This run uses the IHP SG13G2 PDK with a modified .lib file. The gates' delay, capacitance and power values were changed, so the results differ from those of the original IHP SG13G2. The other PDK files (.lef, .gds, wire RC) are unchanged.

File: config.mk
export PLATFORM = ihp-sg13g2
export DESIGN_NAME = mem_stage
export DESIGN_NICKNAME = d
export VERILOG_FILES = /design/src/rtl/mem_stage_pkg.sv /design/src/rtl/mem_stage_load_align.sv /design/src/rtl/mem_stage.sv
export SDC_FILE = /design/constraint.sdc
export NUM_CORES = 1
export LEC_CHECK = 0
export ABC_CLOCK_PERIOD_IN_PS = 1800
export BUFFER_PORTS_ARGS = -buffer_cell sg13g2_buf_2
export CELL_PAD_IN_SITES_DETAIL_PLACEMENT = 1
export CELL_PAD_IN_SITES_GLOBAL_PLACEMENT = 2
export CORE_UTILIZATION = 31
export DETAILED_ROUTE_END_ITERATION = 10
export HOLD_SLACK_MARGIN = 0.08
export LIB_FILES = /design/modified/sg13g2_stdcell_typ_1p20V_25C.lib
export PLACE_DENSITY_LB_ADDON = 0.1
export SYNTH_ARGS = -nofsm -noshare
export SYNTH_HDL_FRONTEND = slang
export SYNTH_SLANG_ARGS = --single-unit
File: constraint.sdc
create_clock -name clock -period 1.8 [get_ports clock]
set_input_delay 0.18 -clock clock [delete_from_list [all_inputs] [get_ports clock]]
set_output_delay 0.18 -clock clock [all_outputs]
set_load 0.05 [all_outputs]
File: src/rtl/mem_stage_pkg.sv
// Shared constants for the MEM pipeline stage: funct3 load/store codes,
// MEM FSM state encodings and the access-alignment helper.
package mem_stage_pkg;

    localparam logic [2:0] F3_LB  = 3'b000;
    localparam logic [2:0] F3_LH  = 3'b001;
    localparam logic [2:0] F3_LW  = 3'b010;
    localparam logic [2:0] F3_LBU = 3'b100;
    localparam logic [2:0] F3_LHU = 3'b101;
    localparam logic [2:0] F3_SB  = 3'b000;
    localparam logic [2:0] F3_SH  = 3'b001;
    localparam logic [2:0] F3_SW  = 3'b010;

    localparam logic [1:0] MEM_IDLE = 2'd0;
    localparam logic [1:0] MEM_REQ  = 2'd1;
    localparam logic [1:0] MEM_WAIT = 2'd2;

    // funct3[1:0] carries the access size for both loads and stores.
    function automatic logic isMisaligned(input logic [2:0] funct3, input logic [1:0] addr);
        logic result;
        case (funct3[1:0])
            2'b01:   result = addr[0];
            2'b10:   result = (addr != 2'b00);
            default: result = 1'b0;
        endcase
        return result;
    endfunction

endpackage

File: src/rtl/mem_stage_load_align.sv
// Formats an aligned 32-bit cache word into the load result selected by
// funct3 and the low address bits.
module load_align
    import mem_stage_pkg::*;
(
    input  logic [31:0] rdata_i,
    input  logic [1:0]  addr_i,
    input  logic [2:0]  funct3_i,
    output logic [31:0] data_o
);

    logic [7:0]  byteSel;
    logic [15:0] halfSel;

    always_comb begin
        byteSel = rdata_i[{addr_i, 3'b000} +: 8];
        halfSel = addr_i[1] ? rdata_i[31:16] : rdata_i[15:0];
        case (funct3_i)
            F3_LB:   data_o = {{24{byteSel[7]}}, byteSel};
            F3_LH:   data_o = {{16{halfSel[15]}}, halfSel};
            F3_LW:   data_o = rdata_i;
            F3_LBU:  data_o = {24'h000000, byteSel};
            F3_LHU:  data_o = {16'h0000, halfSel};
            default: data_o = rdata_i;
        endcase
    end

endmodule

File: src/rtl/mem_stage.sv
// MEM pipeline stage: EX/MEM and MEM/WB registers, D-cache request/response
// sequencing, load formatting and upstream stall generation.
module mem_stage
    import mem_stage_pkg::*;
#(
    parameter int N     = 32,
    parameter int REG_W = 5
) (
    input  logic             clock,
    input  logic             reset,
    input  logic             ex_valid,
    input  logic [N-1:0]     ex_alu_out,
    input  logic [N-1:0]     ex_store_data,
    input  logic [2:0]       ex_funct3,
    input  logic             ex_mem_read,
    input  logic             ex_mem_write,
    input  logic             ex_reg_write,
    input  logic [REG_W-1:0] ex_rd,
    input  logic             flush,
    output logic             stall_out,
    output logic             dc_req_valid,
    output logic             dc_req_we,
    output logic [N-1:0]     dc_req_addr,
    output logic [N-1:0]     dc_req_wdata,
    output logic [3:0]       dc_req_be,
    input  logic             dc_req_ready,
    input  logic             dc_resp_valid,
    input  logic [N-1:0]     dc_resp_rdata,
    output logic             wb_valid,
    output logic [N-1:0]     wb_result,
    output logic [REG_W-1:0] wb_rd,
    output logic             wb_reg_write,
    output logic             misalign_exc
);

    logic             exmValid_q;
    logic [N-1:0]     exmAlu_q;
    logic [N-1:0]     exmStoreData_q;
    logic [2:0]       exmFunct3_q;
    logic             exmMemRead_q;
    logic             exmMemWrite_q;
    logic             exmRegWrite_q;
    logic [REG_W-1:0] exmRd_q;

    logic [1:0]       state_q, state_d;
    logic             wbValid_q, wbValid_d;
    logic [N-1:0]     wbResult_q, wbResult_d;
    logic [REG_W-1:0] wbRd_q, wbRd_d;
    logic             wbRegWrite_q, wbRegWrite_d;
    logic             misalign_q;

    logic             isLoad, isStore, misalign, memOp;
    logic [N-1:0]     loadData;

    // Both read and write set is illegal and is handled as a load.
    assign isLoad   = exmMemRead_q;
    assign isStore  = exmMemWrite_q & ~exmMemRead_q;
    assign misalign = exmValid_q & (isLoad | isStore) & isMisaligned(exmFunct3_q, exmAlu_q[1:0]);
    assign memOp    = exmValid_q & (isLoad | isStore) & ~misalign;

    load_align u_load_align (
        .rdata_i  (dc_resp_rdata),
        .addr_i   (exmAlu_q[1:0]),
        .funct3_i (exmFunct3_q),
        .data_o   (loadData)
    );

    always_comb begin
        stall_out    = 1'b0;
        dc_req_valid = 1'b0;
        state_d      = state_q;
        case (state_q)
            MEM_IDLE, MEM_REQ: begin
                dc_req_valid = memOp;
                stall_out    = memOp & ~(dc_req_ready & isStore);
                if (memOp) begin
                    if (!dc_req_ready)  state_d = MEM_REQ;
                    else if (isLoad)    state_d = MEM_WAIT;
                    else                state_d = MEM_IDLE;
                end
            end
            MEM_WAIT: begin
                stall_out = memOp & ~dc_resp_valid;
                if (dc_resp_valid) state_d = MEM_IDLE;
            end
            default: state_d = MEM_IDLE;
        endcase
    end

    always_comb begin
        dc_req_we   = isStore;
        dc_req_addr = {exmAlu_q[N-1:2], 2'b00};
        case (exmFunct3_q[1:0])
            2'b00:   dc_req_wdata = {4{exmStoreData_q[7:0]}};
            2'b01:   dc_req_wdata = {2{exmStoreData_q[15:0]}};
            default: dc_req_wdata = exmStoreData_q;
        endcase
        dc_req_be = 4'b0000;
        if (isStore) begin
            case (exmFunct3_q[1:0])
                2'b00:   dc_req_be = 4'b0001 << exmAlu_q[1:0];
                2'b01:   dc_req_be = 4'b0011 << exmAlu_q[1:0];
                default: dc_req_be = 4'b1111;
            endcase
        end
    end

    // A non-stalled valid aligned entry retires this cycle; anything else is a bubble.
    always_comb begin
        wbValid_d    = 1'b0;
        wbRegWrite_d = 1'b0;
        wbResult_d   = wbResult_q;
        wbRd_d       = wbRd_q;
        if (!stall_out && exmValid_q && !misalign) begin
            wbValid_d = 1'b1;
            wbRd_d    = exmRd_q;
            if (isLoad) begin
                wbResult_d   = loadData;
                wbRegWrite_d = exmRegWrite_q;
            end else if (isStore) begin
                wbResult_d   = exmAlu_q;
            end else begin
                wbResult_d   = exmAlu_q;
                wbRegWrite_d = exmRegWrite_q;
            end
        end
    end

    always_ff @(posedge clock) begin
        if (reset) begin
            exmValid_q     <= 1'b0;
            exmAlu_q       <= '0;
            exmStoreData_q <= '0;
            exmFunct3_q    <= 3'b000;
            exmMemRead_q   <= 1'b0;
            exmMemWrite_q  <= 1'b0;
            exmRegWrite_q  <= 1'b0;
            exmRd_q        <= '0;
        end else if (!stall_out) begin
            exmValid_q     <= ex_valid & ~flush;
            exmAlu_q       <= ex_alu_out;
            exmStoreData_q <= ex_store_data;
            exmFunct3_q    <= ex_funct3;
            exmMemRead_q   <= ex_mem_read;
            exmMemWrite_q  <= ex_mem_write;
            exmRegWrite_q  <= ex_reg_write;
            exmRd_q        <= ex_rd;
        end
    end

    always_ff @(posedge clock) begin
        if (reset) begin
            state_q      <= MEM_IDLE;
            wbValid_q    <= 1'b0;
            wbResult_q   <= '0;
            wbRd_q       <= '0;
            wbRegWrite_q <= 1'b0;
            misalign_q   <= 1'b0;
        end else begin
            state_q      <= state_d;
            wbValid_q    <= wbValid_d;
            wbResult_q   <= wbResult_d;
            wbRd_q       <= wbRd_d;
            wbRegWrite_q <= wbRegWrite_d;
            misalign_q   <= misalign;
        end
    end

    assign wb_valid     = wbValid_q;
    assign wb_result    = wbResult_q;
    assign wb_rd        = wbRd_q;
    assign wb_reg_write = wbRegWrite_q;
    assign misalign_exc = misalign_q;

endmodule
File: ihp-sg13g2_excerpts/config.mk
# From ihp-sg13g2/config.mk (excerpt)
# The design's config.mk overrides what is set with ?=.
export DONT_USE_CELLS += \
sg13g2_lgcp_1 \
sg13g2_sighold \
sg13g2_slgcp_1 \
sg13g2_dfrbp_2
export IO_PLACER_V ?= Metal2
export IO_PLACER_H ?= Metal3
export MIN_ROUTING_LAYER    ?= Metal2
export MAX_ROUTING_LAYER    ?= Metal5
File: ihp-sg13g2_excerpts/tech.lef
# From ihp-sg13g2/lef/sg13g2_tech.lef (excerpt)
LAYER Metal2
  TYPE ROUTING ;
  DIRECTION VERTICAL ;
  PITCH 0.48 ;
  WIDTH 0.20 ;
END Metal2
LAYER Metal3
  TYPE ROUTING ;
  DIRECTION HORIZONTAL ;
  PITCH 0.42 ;
  WIDTH 0.20 ;
END Metal3
LAYER Metal4
  TYPE ROUTING ;
  DIRECTION VERTICAL ;
  PITCH 0.48 ;
  WIDTH 0.20 ;
END Metal4
LAYER Metal5
  TYPE ROUTING ;
  DIRECTION HORIZONTAL ;
  PITCH 0.42 ;
  WIDTH 0.20 ;
END Metal5
# From ihp-sg13g2/lef/sg13g2_stdcell.lef (excerpt)
SITE CoreSite
  CLASS CORE ;
  SIZE 0.48 BY 3.78 ;
END CoreSite
File: ihp-sg13g2_excerpts/setRC.tcl
# From ihp-sg13g2/setRC.tcl (excerpt)
# Resistance in kohm and capacitance in pF, per um of wire. Final timing uses extracted values instead.
set_layer_rc -layer Metal2 -resistance 2.53519E-03 -capacitance 1.69121E-04
set_layer_rc -layer Metal3 -resistance 1.54329E-03 -capacitance 1.82832E-04
set_layer_rc -layer Metal4 -resistance 6.31424E-04 -capacitance 1.66454E-04
set_layer_rc -layer Metal5 -resistance 6.84051E-04 -capacitance 8.57431E-05
set_wire_rc -signal -resistance 2.07259E-03 -capacitance 1.73072E-04
set_wire_rc -clock -resistance 2.48603E-03 -capacitance 1.44812E-04
File: ihp-sg13g2_excerpts/modified/cells.lib
/* modified .lib (not the original values) */
/* Excerpt of the modified library that the flow read. Cells: for some kinds of gate, the type with
   the most instances after synthesis of the first run. Some cells of the worst setup path after
   layout of the first run are included. Delay tables are given for some arcs of that path, cut to
   the rows and columns near its slews and loads. Where several tables fit an arc's edges, the
   slowest sets its delay; tables that set no delay on this path are left out. The other tables are
   samples, cut to their first index points. Everything else is left out. */
/* /design/modified/sg13g2_stdcell_typ_1p20V_25C.lib (modified) */
library (sg13g2_stdcell_typ_1p20V_25C) {
  delay_model : table_lookup;
  capacitive_load_unit (1,pf);
  leakage_power_unit : "1pW";
  time_unit : "1ns";
  voltage_unit : "1V";
  nom_voltage : 1.2;
  power_lut_template (POWER_7x7ds1) {
    variable_1 : input_transition_time;
    variable_2 : total_output_net_capacitance;
  }
  lu_table_template (TIMING_DELAY_7x7ds1) {
    variable_1 : input_net_transition;
    variable_2 : total_output_net_capacitance;
  }
  power_lut_template (passive_POWER_7x1ds1) {
    variable_1 : input_transition_time;
  }
  cell (sg13g2_a21oi_1) {
    area : 9.072;
    cell_leakage_power : 278.179;
    pin (Y) {
      direction : "output";
      function : "!((A1*A2)+B1)";
      max_capacitance : 0.3;
      internal_power () {
        related_pin : "B1";
        rise_power (POWER_7x7ds1) {
          index_1 ("0.0186, 0.0966, 0.174");
          index_2 ("0.001, 0.0234, 0.039");
          values ( \
            "0.00189611, 0.00227442, 0.00223953", \
            "0.00184585, 0.00206401, 0.00210462", \
            "0.00197606, 0.00199928, 0.00204959" \
          );
        }
      }
    }
    pin (A1) {
      direction : "input";
      capacitance : 0.00331531;
      rise_capacitance : 0.00328451;
      fall_capacitance : 0.00334611;
    }
    pin (A2) {
      direction : "input";
      capacitance : 0.00335444;
      rise_capacitance : 0.0034054;
      fall_capacitance : 0.00330348;
    }
    pin (B1) {
      direction : "input";
      capacitance : 0.00316612;
      rise_capacitance : 0.00324368;
      fall_capacitance : 0.00308857;
    }
  }
  cell (sg13g2_a221oi_1) {
    area : 14.5152;
    pin (Y) {
      direction : "output";
      function : "!((A1*A2)+(B1*B2)+C1)";
      max_capacitance : 0.3;
      timing () {
        related_pin : "A1";
        timing_sense : negative_unate;
        timing_type : combinational;
        when : "(A2 * B1 * !B2 * !C1)";
        cell_rise (TIMING_DELAY_7x7ds1) {
          index_1 ("0.0186, 0.0966");
          index_2 ("0.001, 0.0234, 0.039");
          values ( \
            "0.169796, 0.488687, 0.707424", \
            "0.214868, 0.537102, 0.756384" \
          );
        }
      }
    }
    pin (A1) {
      direction : "input";
      capacitance : 0.00326321;
      rise_capacitance : 0.00323537;
      fall_capacitance : 0.00329104;
    }
    pin (A2) {
      direction : "input";
      capacitance : 0.00330272;
      rise_capacitance : 0.00335584;
      fall_capacitance : 0.00324961;
    }
    pin (B1) {
      direction : "input";
      capacitance : 0.00321698;
      rise_capacitance : 0.00320783;
      fall_capacitance : 0.00322614;
    }
    pin (B2) {
      direction : "input";
      capacitance : 0.00332265;
      rise_capacitance : 0.00339378;
      fall_capacitance : 0.00325153;
    }
    pin (C1) {
      direction : "input";
      capacitance : 0.00314149;
      rise_capacitance : 0.00322671;
      fall_capacitance : 0.00305627;
    }
  }
  cell (sg13g2_and2_1) {
    area : 9.072;
    cell_leakage_power : 295.862;
    pin (X) {
      direction : "output";
      function : "(A*B)";
      max_capacitance : 0.3;
      timing () {
        related_pin : "A";
        timing_sense : positive_unate;
        timing_type : combinational;
        cell_rise (TIMING_DELAY_7x7ds1) {
          index_1 ("0.0186, 0.0966, 0.174");
          index_2 ("0.001, 0.0234, 0.039");
          values ( \
            "0.0749162, 0.152643, 0.202027", \
            "0.111291, 0.190117, 0.239415", \
            "0.13516, 0.21492, 0.264474" \
          );
        }
      }
    }
    pin (A) {
      direction : "input";
      capacitance : 0.00269511;
      rise_capacitance : 0.00269703;
      fall_capacitance : 0.00269318;
    }
    pin (B) {
      direction : "input";
      capacitance : 0.00268829;
      rise_capacitance : 0.00274487;
      fall_capacitance : 0.0026317;
    }
  }
  cell (sg13g2_buf_1) {
    area : 7.2576;
    cell_leakage_power : 243.801;
    pin (X) {
      direction : "output";
      function : "A";
      max_capacitance : 0.3;
    }
    pin (A) {
      direction : "input";
      capacitance : 0.00226339;
      rise_capacitance : 0.00229273;
      fall_capacitance : 0.00223405;
    }
  }
  cell (sg13g2_buf_16) {
    area : 45.36;
    pin (X) {
      direction : "output";
      function : "A";
      max_capacitance : 4.8;
      timing () {
        related_pin : "A";
        timing_sense : positive_unate;
        timing_type : combinational;
        cell_rise (TIMING_DELAY_7x7ds1) {
          index_1 ("0.0186, 0.0966, 0.174");
          index_2 ("0.001, 0.3744");
          values ( \
            "0.0738799, 0.171523", \
            "0.123565, 0.222784", \
            "0.155794, 0.257675" \
          );
        }
      }
    }
    pin (A) {
      direction : "input";
      capacitance : 0.0170499;
      rise_capacitance : 0.0173358;
      fall_capacitance : 0.016764;
    }
  }
  cell (sg13g2_dfrbpq_1) {
    area : 48.9888;
    cell_leakage_power : 857.667;
    pin (Q) {
      direction : "output";
      function : "IQ";
      max_capacitance : 0.3;
    }
    pin (CLK) {
      direction : "input";
      capacitance : 0.00340671;
      rise_capacitance : 0.0036523;
      fall_capacitance : 0.00312018;
      internal_power () {
        rise_power (passive_POWER_7x1ds1) {
          index_1 ("0.0186, 0.0966");
          values ( \
            "0.0079537, 0.00767556" \
          );
        }
      }
    }
    pin (D) {
      direction : "input";
      capacitance : 0.00174613;
      rise_capacitance : 0.00173372;
      fall_capacitance : 0.00175856;
    }
    pin (RESET_B) {
      direction : "input";
      capacitance : 0.00625659;
      rise_capacitance : 0.00626881;
      fall_capacitance : 0.00624641;
    }
    ff (IQ,IQN) {
      clear : "RESET_B'";
      clocked_on : "CLK";
      next_state : "D";
    }
  }
  cell (sg13g2_dfrbpq_2) {
    area : 50.8032;
    pin (Q) {
      direction : "output";
      function : "IQ";
      max_capacitance : 0.6;
      timing () {
        related_pin : "CLK";
        timing_sense : non_unate;
        timing_type : rising_edge;
        cell_fall (TIMING_DELAY_7x7ds1) {
          index_1 ("0.0186, 0.0966, 0.174");
          index_2 ("0.001, 0.0468, 0.078");
          values ( \
            "0.190147, 0.261253, 0.30122", \
            "0.232985, 0.304008, 0.344019", \
            "0.261844, 0.332862, 0.372877" \
          );
        }
      }
    }
    pin (CLK) {
      direction : "input";
      capacitance : 0.00341824;
      rise_capacitance : 0.00366426;
      fall_capacitance : 0.00313122;
    }
    pin (D) {
      direction : "input";
      capacitance : 0.00175063;
      rise_capacitance : 0.0017384;
      fall_capacitance : 0.00176289;
    }
    pin (RESET_B) {
      direction : "input";
      capacitance : 0.00631079;
      rise_capacitance : 0.00632353;
      fall_capacitance : 0.00630017;
    }
    ff (IQ,IQN) {
      clear : "RESET_B'";
      clocked_on : "CLK";
      next_state : "D";
    }
  }
  cell (sg13g2_inv_1) {
    area : 5.4432;
    cell_leakage_power : 97.0249;
    pin (Y) {
      direction : "output";
      function : "!(A)";
      max_capacitance : 0.3;
    }
    pin (A) {
      direction : "input";
      capacitance : 0.0031542;
      rise_capacitance : 0.00321112;
      fall_capacitance : 0.00309728;
    }
  }
  cell (sg13g2_inv_8) {
    area : 18.144;
    pin (Y) {
      direction : "output";
      function : "!(A)";
      max_capacitance : 2.4;
      timing () {
        related_pin : "A";
        timing_sense : negative_unate;
        timing_type : combinational;
        cell_rise (TIMING_DELAY_7x7ds1) {
          index_1 ("0.0186, 0.0966");
          index_2 ("0.001, 0.1872, 0.312");
          values ( \
            "0.0184548, 0.0956295, 0.14473", \
            "0.033956, 0.143527, 0.194614" \
          );
        }
      }
    }
    pin (A) {
      direction : "input";
      capacitance : 0.0246958;
      rise_capacitance : 0.0251373;
      fall_capacitance : 0.0242542;
    }
  }
  cell (sg13g2_mux2_1) {
    area : 18.144;
    cell_leakage_power : 332.558;
    pin (X) {
      direction : "output";
      function : "(!S*A0)+(S*A1)";
      max_capacitance : 0.3;
      timing () {
        related_pin : "A0";
        timing_sense : positive_unate;
        timing_type : combinational;
        cell_rise (TIMING_DELAY_7x7ds1) {
          index_1 ("0.0186, 0.0966");
          index_2 ("0.001, 0.0234");
          values ( \
            "0.0972031, 0.184091", \
            "0.140898, 0.228195" \
          );
        }
      }
    }
    pin (A0) {
      direction : "input";
      capacitance : 0.00283616;
      rise_capacitance : 0.00287947;
      fall_capacitance : 0.00279284;
    }
    pin (A1) {
      direction : "input";
      capacitance : 0.0029423;
      rise_capacitance : 0.00298544;
      fall_capacitance : 0.00289917;
    }
    pin (S) {
      direction : "input";
      capacitance : 0.00515132;
      rise_capacitance : 0.00519852;
      fall_capacitance : 0.00510411;
    }
  }
  cell (sg13g2_nand2_1) {
    area : 7.2576;
    cell_leakage_power : 151.929;
    pin (Y) {
      direction : "output";
      function : "!(A*B)";
      max_capacitance : 0.3;
      internal_power () {
        related_pin : "B";
        rise_power (POWER_7x7ds1) {
          index_1 ("0.0186, 0.0966, 0.174");
          index_2 ("0.001, 0.0234, 0.039");
          values ( \
            "0.00164961, 0.00177438, 0.00175351", \
            "0.0015206, 0.00165926, 0.00166365", \
            "0.00161898, 0.00160711, 0.00163849" \
          );
        }
      }
    }
    pin (A) {
      direction : "input";
      capacitance : 0.00265506;
      rise_capacitance : 0.00269343;
      fall_capacitance : 0.00261668;
    }
    pin (B) {
      direction : "input";
      capacitance : 0.00273987;
      rise_capacitance : 0.00284835;
      fall_capacitance : 0.00263138;
    }
  }
  cell (sg13g2_nand2b_1) {
    area : 9.072;
    pin (Y) {
      direction : "output";
      function : "!(!A_N*B)";
      max_capacitance : 0.3;
      timing () {
        related_pin : "B";
        timing_sense : negative_unate;
        timing_type : combinational;
        cell_fall (TIMING_DELAY_7x7ds1) {
          index_1 ("0.174, 0.3294");
          index_2 ("0.001, 0.0234");
          values ( \
            "0.0935281, 0.24655", \
            "0.116569, 0.309715" \
          );
        }
      }
    }
    pin (A_N) {
      direction : "input";
      capacitance : 0.00206281;
      rise_capacitance : 0.00209033;
      fall_capacitance : 0.00203528;
    }
    pin (B) {
      direction : "input";
      capacitance : 0.00278334;
      rise_capacitance : 0.00289221;
      fall_capacitance : 0.00267448;
    }
  }
  cell (sg13g2_nor2b_1) {
    area : 9.072;
    cell_leakage_power : 325.645;
    pin (Y) {
      direction : "output";
      function : "!(A+!B_N)";
      max_capacitance : 0.3;
      timing () {
        related_pin : "A";
        timing_sense : negative_unate;
        timing_type : combinational;
        cell_rise (TIMING_DELAY_7x7ds1) {
          index_1 ("0.0186, 0.0966");
          index_2 ("0.001, 0.0234");
          values ( \
            "0.0536894, 0.255494", \
            "0.0885462, 0.309107" \
          );
        }
      }
    }
    pin (A) {
      direction : "input";
      capacitance : 0.00374205;
      rise_capacitance : 0.00383665;
      fall_capacitance : 0.00364746;
    }
    pin (B_N) {
      direction : "input";
      capacitance : 0.00290039;
      rise_capacitance : 0.00293905;
      fall_capacitance : 0.00286175;
    }
  }
  cell (sg13g2_o21ai_1) {
    area : 9.072;
    cell_leakage_power : 330.53;
    pin (Y) {
      direction : "output";
      function : "!((A1+A2)*B1)";
      max_capacitance : 0.3;
      timing () {
        related_pin : "A1";
        timing_sense : negative_unate;
        timing_type : combinational;
        cell_rise (TIMING_DELAY_7x7ds1) {
          index_1 ("0.0186, 0.0966, 0.174");
          index_2 ("0.001, 0.0234");
          values ( \
            "0.10561, 0.353331", \
            "0.15065, 0.404531", \
            "0.179937, 0.448349" \
          );
        }
      }
    }
    pin (A1) {
      direction : "input";
      capacitance : 0.00306811;
      rise_capacitance : 0.0031524;
      fall_capacitance : 0.00298382;
    }
    pin (A2) {
      direction : "input";
      capacitance : 0.00303995;
      rise_capacitance : 0.00321006;
      fall_capacitance : 0.00286983;
    }
    pin (B1) {
      direction : "input";
      capacitance : 0.00292076;
      rise_capacitance : 0.00300265;
      fall_capacitance : 0.00283887;
    }
  }
  cell (sg13g2_or2_1) {
    area : 9.072;
    cell_leakage_power : 313.663;
    pin (X) {
      direction : "output";
      function : "(A+B)";
      max_capacitance : 0.3;
      timing () {
        related_pin : "A";
        timing_sense : positive_unate;
        timing_type : combinational;
        cell_fall (TIMING_DELAY_7x7ds1) {
          index_1 ("0.0186, 0.0966");
          index_2 ("0.001, 0.0234, 0.039");
          values ( \
            "0.169693, 0.287998, 0.353929", \
            "0.223421, 0.343231, 0.409221" \
          );
        }
      }
    }
    pin (A) {
      direction : "input";
      capacitance : 0.00266625;
      rise_capacitance : 0.00265604;
      fall_capacitance : 0.00267645;
    }
    pin (B) {
      direction : "input";
      capacitance : 0.00248089;
      rise_capacitance : 0.00253688;
      fall_capacitance : 0.00242489;
    }
  }
  cell (sg13g2_tiehi) {
    area : 7.2576;
    cell_leakage_power : 97.551;
    pin (L_HI) {
      direction : "output";
      function : "1";
    }
  }
}
The following results are with the modified .lib, not the original.
Use of the excerpt's cells after synthesis of the first run.
Cells by type: nand2_1 (number 122, area of all instances 885.4 µm²); dfrbpq_1 (number 118, area of all instances 5780.7 µm²); a21oi_1 (number 78, area of all instances 707.6 µm²); buf_1 (number 77, area of all instances 558.8 µm²); o21ai_1 (number 65, area of all instances 589.7 µm²); mux2_1 (number 25, area of all instances 453.6 µm²); a221oi_1 (number 25, area of all instances 362.9 µm²); nor2b_1 (number 21, area of all instances 190.5 µm²); and2_1 (number 12, area of all instances 108.9 µm²); or2_1 (number 11, area of all instances 99.8 µm²); inv_1 (number 9, area of all instances 49.0 µm²); buf_16 (number 5, area of all instances 226.8 µm²); nand2b_1 (number 5, area of all instances 45.4 µm²); inv_8 (number 1, area of all instances 18.1 µm²); tiehi (number 1, area of all instances 7.3 µm²); other types (19) (number 196, area of all instances 2405.5 µm²); total (number 771, area of all instances 12490.0 µm²).

Worst setup path after layout of the first run, arc by arc. Loads are pin plus wire capacitance. Wire resistance can move a delay away from a plain table lookup.

Path type: flip-flop to output port. Launch clock arrival: 0.5085 ns.

Arc by arc: dfrbpq_2 (timing arc CLK->Q, edges rise->fall, wire delay to the input 0.0000 ns, input transition 0.0320 ns, load capacitance 0.0093 pF, cell delay 0.2103 ns, output arrival 0.7188 ns); or2_1 (timing arc A->X, edges fall->fall, wire delay to the input 0.0001 ns, input transition 0.0321 ns, load capacitance 0.0078 pF, cell delay 0.2147 ns, output arrival 0.9336 ns); buf_1 (timing arc A->X, edges fall->fall, wire delay to the input 0.0001 ns, input transition 0.0739 ns, load capacitance 0.0120 pF, cell delay 0.1366 ns, output arrival 1.0703 ns); a221oi_1 (timing arc A1->Y, edges fall->rise, wire delay to the input 0.0001 ns, input transition 0.0616 ns, load capacitance 0.0116 pF, cell delay 0.3464 ns, output arrival 1.4168 ns); nand2b_1 (timing arc B->Y, edges rise->fall, wire delay to the input 0.0002 ns, input transition 0.3262 ns, load capacitance 0.0153 pF, cell delay 0.2390 ns, output arrival 1.6560 ns); buf_8 (timing arc A->X, edges fall->fall, wire delay to the input 0.0002 ns, input transition 0.1742 ns, load capacitance 0.0328 pF, cell delay 0.1803 ns, output arrival 1.8366 ns); inv_8 (timing arc A->Y, edges fall->rise, wire delay to the input 0.0008 ns, input transition 0.0437 ns, load capacitance 0.0271 pF, cell delay 0.0355 ns, output arrival 1.8728 ns); buf_16 (timing arc A->X, edges rise->rise, wire delay to the input 0.0007 ns, input transition 0.0282 ns, load capacitance 0.0337 pF, cell delay 0.0884 ns, output arrival 1.9618 ns); buf_16 (timing arc A->X, edges rise->rise, wire delay to the input 0.0013 ns, input transition 0.0297 ns, load capacitance 0.0545 pF, cell delay 0.0947 ns, output arrival 2.0578 ns).

Arrival: 2.0587 ns. Required time: 1.6200 ns. Setup slack: -0.4387 ns.

The following results are with the modified .lib, not the original.
==> reports/qor.yml, run 1 <==
synth-seq-area-share: 0.4628
share_of_synthesized_area_spent_on_multiplexers: 0.03632
timing.hold.ws_ps: 117.8
wl_metal4_um: 365
max_slew_margin: 0.8651
maximum_number_of_pins_on_one_net_before_global_route_repair: 17
global_route.usage.total: 0.09206
setup_viol: 137
timing.critical_path.buf_inv: 5
timing.clock.skew_ps: 6.595
cts_sink_cnt: 118
p_leak_uw: 2.232
wl_per_cell_um: 29.29
timing.fmax_mhz: 446.7
number_of_max_fanout_violations_in_the_final_report: 1
area_of_the_multi_input_gates_mm2: 0.005628
routed_via_density: 5.215
drt_iter0_drc: 286
r2r_cells: 12
timing_hold_violations_final: 0
grt_first_pass_wirelength_mm: 57.42
timing.critical_path.depth: 8
unrepaired_setup_endpoints_after_global_routing: "true"
critical_path.slowest_cell: "a221oi_1"
synth_warnings: 1
first_global_vias: 7791
grt.overflow.total: 0
synth.avg_cell_area_um2: 16.20
fp.dieH_um: 235.7
whs_path_depth: 3
post-route-period-util: 1.244
tap_cells: 0
post_route_utilization: 0.5374
detailroute.wirelength.metal3_mm: 17.41
dr.pass1.iters: 4
power_density_mw_per_mm2: 403.5
worst_skew_pair.late_latency_ps: 520
worst_ep_required_time_ps: 1620
layout.filler_cells: 2579
dp_cells: 1151
irDropWorstVdd_mv: 7.485
max_cap_violations: 0
dp_hpwl_mm: 29.94
metal2_length_mm: 21.85
clkPwrFrac: 0.512
ys_types: 34
crit_path_top_cell_by_count: "buf_16"
diode_insertion_count_for_antenna_repair: 0
port-buffer-count: 221
maxSlewViolCount: 0
simple_gate_fraction_of_synth_area: 0.1915
yosys_register_bits: 118
cts_buffers: 49
cell_internal_pwr_uw: 6592
compound_cell_area_share_of_the_yosys_netlist: 0.2016
cp.arrival_ps: 2060
antenna_found_initial: 0
worst_r2r_startpoint: "exmAlu_q[0]"
tritoncts_clock_tree: "done"
switchingPower_uw: 1936
gp_congestion: 0.5493
startpoint_of_the_lowest_slack_hold_path: "dc_resp_rdata[24]"
num-nets-final: 1458
root_buffer: "buf_8"
timing.critical_path.slowest_cell_delay_ps: 350
detail_route.wirelength_mm: 39.63
cts_max_level: 5
vias: 7056
setup_total_negative_slack_ps: -38760
critPathLaunchType: "flop"
worstPathCellList: "or2_1 > buf_1 > a221oi_1 > nand2b_1 > buf_8 > inv_8 > buf_16 > buf_16"
worst_slack_ps: -438.7
max-clock-path-buffers: 3
floorplan_die_width_um: 235.7
register_area_mm2: 0.005788
core.rowCount: 52
critical-path-top-delay-family: "buffers and inverters"
violated_checks: "max-fanout violations, negative setup slack"
max_slew.worst_pin.slew_ps: 338.1
post-route-drc-count: 0
design.die.area_mm2: 0.05557
synth_comb_area_leader: "compound AO/OA/AOI/OAI gates"
placed_area_mm2: 0.01575
clk_transition_reported_paths_ps: 30
worstHoldEndpoint: "wb_result[24]"
p_seq_frac: 0.319
critical_path_peak_fanout: 2
syn_to_final_growth_pct: 69.28
reg2reg_setup_slack_ps: -420
proportion_of_layout_cells_with_a_drive_suffix_above_1: 0.3991
regToRegEndpoint: "exmAlu_q[22]"
initial_utilization: 0.3175
num_io_pins: 224
drt.antenna.violating_nets: 0
floorplan.core_area_mm2: 0.03934
combinationalPowerShare: 0.168
synth_area_mm2: 0.01249
synthXorXnorAreaFrac: 0
cp-end-kind: "output port"
timing_worst_setup_path_type: "flop to output port"
synth_cells: 771
netSwitchingFraction: 0.2270
final_area_mm2: 0.02114
run_status: "finished, violations left"
min_period_ps: 2239
worst_hold_path_type: "input port to flop"
finish.cell_count_without_fillers: 1353
==> cell usage after synthesis <==
cell        n  area (µm²)
buf_4      10       145.2
o21ai_1    65       589.7
mux2_1     25       453.6
a22oi_1    10       108.5
buf_1      77       558.8
nand2b_1    5       45.36
buf_2      10       90.72
and4_1      1       14.52
or2_1      11       99.79
buf_16      5       226.8
and3_1      3       38.10
tielo       1       7.258
dfrbpq_1  118        5781
nand2_2    40       435.5
a21oi_1    78       707.6
or4_1       5       72.58
tiehi       1       7.258
nand3b_1    1       12.70
nor4_1      1       10.89
nor2b_1    21       190.5
nor2_1     12       87.09
or3_1       1       12.70
a21o_1     11       139.7
and2_1     12       108.9
nand4_1    23       250.4
buf_8      10       235.9
nor3_1      4       36.29
inv_1       9       48.99
nand3_1    10       90.72
a21oi_2    42       609.6
nand2_1   122       885.4
inv_8       1       18.14
a221oi_1   25       362.9
inv_2       1       7.258
==> kinds of logic after synthesis <==
kind of cell / count (synthesis)
muxes: 25
and+or+nand+nor: 272
AOI/OAI and AO/OA: 231
other: 2
buffers and inverters: 123
DFF: 118
==> placed cells by master, fill, tap and decap left out, types with 6 or more instances in the layout <==
| master | n |
|---|---|
| or2_1 | 11 |
| dfrbpq_1 | 114 |
| a22oi_1 | 10 |
| buf_2 | 225 |
| o21ai_1 | 65 |
| nand4_1 | 23 |
| tiehi | 118 |
| mux2_1 | 25 |
| nand2_1 | 107 |
| a221oi_1 | 25 |
| buf_4 | 31 |
| nor2b_2 | 11 |
| a21oi_1 | 52 |
| and2_1 | 11 |
| nand3_1 | 10 |
| a21oi_2 | 68 |
| a21o_1 | 10 |
| nor2b_1 | 10 |
| dlygate4sd3_1 | 93 |
| buf_8 | 93 |
| nor2_1 | 11 |
| nand2_2 | 55 |
| buf_1 | 92 |
| buf_16 | 42 |
| inv_1 | 6 |
==> state kept, by name, summed over array words and instances, names as in the netlist <==
signal	cells
exmRegWrite_q	1
wb_valid	1
exmValid_q	1
exmFunct3_q	3
exmMemRead_q	1
wb_rd	5
exmAlu_q	32
misalign_exc	1
exmRd_q	5
wb_result	32
wb_reg_write	1
exmStoreData_q	32
state_q	2
exmMemWrite_q	1
==> how the worst max path moves through the flow <==
| stage | from | endpoint | slack (ps) |
|---|---|---|---|
| 3_3_place_gp | exmAlu_q[0] | wb_result[13] | -90 |
| 2_1_floorplan | exmAlu_q[1] | exmAlu_q[1] | -30 |
| 5_1_grt | exmAlu_q[0] | stall_out | -590 |
| 6_report | exmAlu_q[0] | stall_out | -440 |
| 3_5_place_dp | exmAlu_q[0] | wb_result[14] | -200 |
| 4_1_cts | exmAlu_q[1] | stall_out | -310 |
==> cell type report <==
class                   count  area share
repair buffers            517      0.3371
clock buffers              59     0.07801
multi-input cells         528      0.2662
inverters                  11    0.003776
flip-flops and latches    118      0.2737
tie cells                 120     0.04119
==> through the flow <==
step,worst slack [ps],power (µW)
global placement,-91.87,3763
finish,-438.7,8531
CTS,-306.2,8467
detailed placement,-197.1,3767
global route,-586.1,8840
floorplan,-31.06,3371
==> power by group through the flow <==
stage	registers [µW]	clock network, µW	logic (µW)
after global routing	2740	4570	1530
after CTS	2720	4420	1320
final	2720	4370	1440
after global placement	2740	0	1020
after floorplan	2750	0	619
after detailed placement	2750	0	1020
==> metal layers <==
metal,part of all wire,global-route usage,vias to the layer above
Metal5,0.00010,0,-
Metal4,0.0092,0.0007055,2
Metal3,0.44,0.1464,48
Metal2,0.55,0.2293,3231
Metal1,-,-,3775
==> tightest hold or removal path, delay by kind of cell <==
| kind | cells | cell delay [ps] |
|---|---|---|
| AOI/OAI and AO/OA | 2 | 290 |
| buffers and inverters | 1 | 110 |
==> timing repair <==
action,in CTS,in global routing
setup buffers,42,28
endpoints found under the hold margin,90,1
resized for setup,121,131
pin swaps,44,47
hold buffers,92,1
cloned,0,0
setup endpoints to repair,131,145
Note: power is estimated with default switching activity, not from simulation.
==> run 2, diff against run 1 <==
--- a/config.mk
+++ b/config.mk
@@ -9,8 +9,10 @@
 export BUFFER_PORTS_ARGS = -buffer_cell sg13g2_buf_2
 export CELL_PAD_IN_SITES_DETAIL_PLACEMENT = 1
 export CELL_PAD_IN_SITES_GLOBAL_PLACEMENT = 2
+export CORE_ASPECT_RATIO = 0.75
 export CORE_UTILIZATION = 31
 export DETAILED_ROUTE_END_ITERATION = 10
+export GPL_TIMING_DRIVEN = 1
 export HOLD_SLACK_MARGIN = 0.08
 export LIB_FILES = /design/modified/sg13g2_stdcell_typ_1p20V_25C.lib
 export PLACE_DENSITY_LB_ADDON = 0.1
The following results are with the modified .lib, not the original.
==> reports/qor.yml, run 2 (synthesis gave the netlist of run 1 again) <==
metal2_length_mm: 21.75
worst_skew_pair.late_latency_ps: 520
cts_max_level: 5
run_status: "finished, violations left"
proportion_of_layout_cells_with_a_drive_suffix_above_1: 0.4417
dpl_worst_slack_ps: -222.8
floorplan.core_area_mm2: 0.03935
finish.cell_count_without_fillers: 1347
dp_cells: 1140
register_area_mm2: 0.005788
violated_checks: "max-fanout violations, negative setup slack"
worst_ep_required_time_ps: 1620
max_slew.worst_pin.slew_ps: 396.5
dr.pass1.iters: 4
grt.overflow.total: 0
timing_hold_violations_final: 0
detail_route.wirelength_mm: 40.80
r2r_cells: 12
design.die.area_mm2: 0.05571
irDropWorstVdd_mv: 16.61
cp-startpoint: "exmAlu_q[0]"
initial_utilization: 0.3174
wl_metal4_um: 543
num_io_pins: 224
timing.fmax_mhz: 469.6
timing_worst_setup_path_type: "flop to output port"
unrepaired_setup_endpoints_after_global_routing: "true"
tap_cells: 0
diode_insertion_count_for_antenna_repair: 0
worst_r2r_startpoint: "exmAlu_q[1]"
max_cap_violations: 0
core.rowCount: 45
drt_iter0_drc: 277
startpoint_of_the_lowest_slack_hold_path: "dc_resp_rdata[19]"
routed_via_density: 5.297
dp_hpwl_mm: 30.64
layout.cells.most_common_list: "233 x buf_2, 118 x tiehi, 114 x dfrbpq_1"
clk_transition_reported_paths_ps: 30
layout_commonest_cell: "buf_2"
cp.arrival_ps: 1950
cts_buffers: 49
whs_path_depth: 3
wl_per_cell_um: 30.29
p_leak_uw: 2.223
max-clock-path-buffers: 3
cts_sink_cnt: 118
maximum_number_of_pins_on_one_net_before_global_route_repair: 17
syn_to_final_growth_pct: 69.84
setup_viol: 135
area_of_the_multi_input_gates_mm2: 0.005851
antenna_found_initial: 0
detailroute.wirelength.metal3_mm: 18.50
tritoncts_clock_tree: "done"
final_power_uw: 8555
grt_first_pass_wirelength_mm: 59.65
post-route-drc-count: 0
critical_path_peak_fanout: 4
fp.dieH_um: 208.8
power_density_mw_per_mm2: 403.3
drt.antenna.violating_nets: 0
layout.filler_cells: 2565
maxSlewViolCount: 0
post_route_utilization: 0.5391
num-nets-final: 1452
gp_congestion: 0.5377
worst_slack_ps: -329.6
worst_hold_path_type: "input port to flop"
post-route-period-util: 1.183
floorplan_die_width_um: 266.8
vias: 7135
first_global_vias: 7927
global_route.usage.total: 0.09409
timing.clock.skew_ps: 11.67
critPathLaunchType: "flop"
port-buffer-count: 221
number_of_max_fanout_violations_in_the_final_report: 1
max_slew_margin: 0.8419
cp-end-kind: "output port"
root_buffer: "buf_8"
min_period_ps: 2130
run 2: changes by cell type in the layout (fill, tap and decap cells not counted), moves of 2 or more:
| cell | delta |
|---|---|
| inv_2 | -3 |
| buf_16 | +3 |
| inv_1 | +2 |
| a21oi_2 | +13 |
| buf_2 | +8 |
| nand2_2 | +46 |
| dlygate4sd3_1 | -7 |
| nand2_1 | -46 |
| buf_4 | +3 |
| a21oi_1 | -13 |
| buf_8 | -12 |
run 2: cell type report:
cell class	count	share of cell area
multi-input combinational	528	0.2758
clock buffer	59	0.07775
sequential	118	0.2728
timing repair buffer	511	0.3288
tie	120	0.04105
inverter	11	0.003763
run 2: power breakdown:
part / total [µW] / switching [µW] / internal (µW)
Combinational: 1430 / 724 / 707
Sequential: 2720 / 73.5 / 2650
Clock: 4400 / 1180 / 3220
run 2: timing repair:
item,CTS,global route
hold endpoints to repair,84,1
hold buffers,85,1
pin swaps,77,87
gates cloned,0,0
setup buffers,48,25
resized for setup,175,105
endpoints found under the setup margin,130,141
run 2: worst max-delay path: stages (launching register included):
cell and delay [ps]:
dfrbpq_2 220, or2_1 230, buf_2 140, a221oi_1 280, buf_1 180, buf_2 130, and2_1 140, buf_8 130
run 2: final timing paths:
check	to	slack, ps
max	dc_req_valid	-330
min	wb_result[19]	120
max reg2reg	wb_result[3]	-290
min reg2reg	wb_reg_write	360
run 2: per-layer routing:
layer / GRT usage / share of wire / up-vias
Metal4: 0 / 0.013 / 0
Metal3: 0.1566 / 0.45 / 71
Metal2: 0.2267 / 0.53 / 3301
Metal5: 0 / 0 / -
Metal1: - / - / 3763
run 2: metrics by stage:
| stage | instance area [µm²] | hold WS (ps) | TNS, ps |
|---|---|---|---|
| floorplan | 13440 | 309.1 | -942.6 |
| global placement | 15710 | 327.2 | -1835 |
| detailed placement | 15710 | 344.3 | -6110 |
| CTS | 20290 | 83.65 | -13620 |
| global route | 21210 | 81.41 | -38600 |
| finish | 21210 | 116.2 | -22970 |
==> run 3, diff against run 2 <==
--- a/config.mk
+++ b/config.mk
@@ -5,12 +5,12 @@
 export SDC_FILE = /design/constraint.sdc
 export NUM_CORES = 1
 export LEC_CHECK = 0
-export ABC_CLOCK_PERIOD_IN_PS = 1800
+export ABC_CLOCK_PERIOD_IN_PS = 2000
 export BUFFER_PORTS_ARGS = -buffer_cell sg13g2_buf_2
 export CELL_PAD_IN_SITES_DETAIL_PLACEMENT = 1
 export CELL_PAD_IN_SITES_GLOBAL_PLACEMENT = 2
 export CORE_ASPECT_RATIO = 0.75
-export CORE_UTILIZATION = 31
+export CORE_UTILIZATION = 34
 export DETAILED_ROUTE_END_ITERATION = 10
 export GPL_TIMING_DRIVEN = 1
 export HOLD_SLACK_MARGIN = 0.08
==> constraint.sdc (replaced) <==
create_clock -name clock -period 2 [get_ports clock]
set_input_delay 0.2 -clock clock [delete_from_list [all_inputs] [get_ports clock]]
set_output_delay 0.2 -clock clock [all_outputs]
set_load 0.05 [all_outputs]
The following results are with the modified .lib, not the original.
==> reports/qor.yml, run 3 (synthesis gave the netlist of run 1 again) <==
timing_worst_setup_path_type: "flop to output port"
syn_to_final_growth_pct: 54.21
final_area_mm2: 0.01926
worstPathCellList: "or2_1 > a221oi_1 > nand2b_1 > buf_8 > inv_16 > buf_16 > buf_16"
register_area_mm2: 0.005790
tap_cells: 0
num-nets-final: 1390
post-route-drc-count: 0
dr.pass1.iters: 4
setup_viol: 47
num_io_pins: 224
wl_metal4_um: 471
fp.dieH_um: 201.0
critical_path_peak_fanout: 3
clk_transition_reported_paths_ps: 30
tritoncts_clock_tree: "done"
p_leak_uw: 1.962
run_status: "finished, violations left"
area_of_the_multi_input_gates_mm2: 0.005449
power_density_mw_per_mm2: 389.5
r2r_cells: 10
crit_path_top_cell_by_count: "buf_16"
core.rowCount: 43
layout_commonest_cell: "buf_2"
global_route.usage.total: 0.09711
startpoint_of_the_lowest_slack_hold_path: "dc_resp_rdata[21]"
cp-end-kind: "output port"
first_global_vias: 7712
max_slew_margin: 0.8355
worst_slack_ps: -111.2
worstHoldEndpoint: "wb_result[21]"
metal2_length_mm: 20.04
cell_internal_pwr_uw: 5787
timing.critical_path.slowest_cell_delay_ps: 320
irDropWorstVdd_mv: 14.99
whs_path_depth: 3
cts_max_level: 5
dp_hpwl_mm: 29.73
port-buffer-count: 221
worst_hold_path_type: "input port to flop"
detail_route.wirelength_mm: 38.09
max_slew.worst_pin.slew_ps: 412.5
min_period_ps: 2111
combinationalPowerShare: 0.148
floorplan.core_area_mm2: 0.03589
cp.arrival_ps: 1910
reg2reg_setup_slack_ps: -100
drt_iter0_drc: 261
placed_area_mm2: 0.01523
critPathLaunchType: "flop"
max-clock-path-buffers: 3
violated_checks: "max-fanout violations, negative setup slack"
grt_first_pass_wirelength_mm: 56.12
timing_hold_violations_final: 0
post-route-period-util: 1.056
dpl_worst_slack_ps: -64.48
design.die.area_mm2: 0.05152
wl_per_cell_um: 29.65
proportion_of_layout_cells_with_a_drive_suffix_above_1: 0.3525
layout.cells.most_common_list: "234 x buf_2, 121 x nand2_1, 118 x tiehi"
maximum_number_of_pins_on_one_net_before_global_route_repair: 17
floorplan_die_width_um: 256.3
clkPwrFrac: 0.526
timing.fmax_mhz: 473.7
number_of_max_fanout_violations_in_the_final_report: 1
diode_insertion_count_for_antenna_repair: 0
vias: 6810
worst_skew_pair.late_latency_ps: 530
max_cap_violations: 0
final_power_uw: 7502
gp_congestion: 0.5237
p_seq_frac: 0.326
cts_buffers: 49
drt.antenna.violating_nets: 0
root_buffer: "buf_8"
worst_r2r_startpoint: "exmAlu_q[0]"
worst_ep_required_time_ps: 1800
cts_sink_cnt: 118
netSwitchingFraction: 0.2284
switchingPower_uw: 1713
detailroute.wirelength.metal3_mm: 17.58
critical_path.slowest_cell: "a221oi_1"
antenna_found_initial: 0
unrepaired_setup_endpoints_after_global_routing: "true"
grt.overflow.total: 0
initial_utilization: 0.3480
timing.clock.skew_ps: 15.37
cp-startpoint: "exmAlu_q[0]"
maxSlewViolCount: 0
routed_via_density: 5.300
layout.filler_cells: 2415
regToRegEndpoint: "exmStoreData_q[1]"
==> run 3: cell type report <==
type                    count  share of cell area
clock buffers              59             0.08563
inverters                  11            0.004710
multi-input cells         528              0.2829
flip-flops and latches    118              0.3006
tie cells                 120             0.04521
repair buffers            449              0.2810
==> run 3: worst max-delay path: cells and delay by family (launching register included) <==
family | cells | cell delay, ps
DFF | 1 | 210
and+or+nand+nor | 2 | 450
AOI/OAI and AO/OA | 1 | 320
buffers and inverters | 4 | 400
==> run 3: through the flow <==
step | utilization | hold slack [ps] | setup TNS (ps) | cells
after floorplan | - | 309.1 | 0 | 889
after global routing | 0.5367 | 99.28 | -14640 | 1285
after CTS | 0.5188 | 89.36 | -833.8 | 1271
final | 0.5367 | 106.1 | -1723 | 1285
after detailed placement | 0.4243 | 316.1 | -686.5 | 1120
after global placement | 0.4243 | 319.7 | -524.4 | 1120
==> run 3: worst max path at each step <==
| stage | endpoint | slack, ps |
|---|---|---|
| 6_report | stall_out | -110 |
| 3_5_place_dp | wb_result[16] | -60 |
| 5_1_grt | stall_out | -250 |
| 2_1_floorplan | dc_req_wdata[24] | 40 |
| 4_1_cts | stall_out | -80 |
| 3_3_place_gp | wb_result[21] | -50 |
==> run 3: what timing repair did <==
item	CTS	global route
endpoints found under the hold margin	78	1
hold buffers	80	1
pin swaps	11	37
resized for setup	57	66
endpoints found under the setup margin	62	135
setup buffers	13	14
==> run 3: power by group through the flow <==
stage / clock network (µW) / registers [µW] / logic [µW]
floorplan: 0 / 2480 / 549
CTS: 3970 / 2450 / 1030
global placement: 0 / 2470 / 870
finish: 3940 / 2450 / 1110
global route: 4120 / 2460 / 1190
detailed placement: 0 / 2470 / 871
==> run 3: routing by layer <==
layer	vias up	part of all wire	GRT usage
Metal2	3102	0.53	0.2301
Metal1	3635	-	-
Metal4	0	0.012	0.0006881
Metal3	73	0.46	0.1645
Metal5	-	0	0
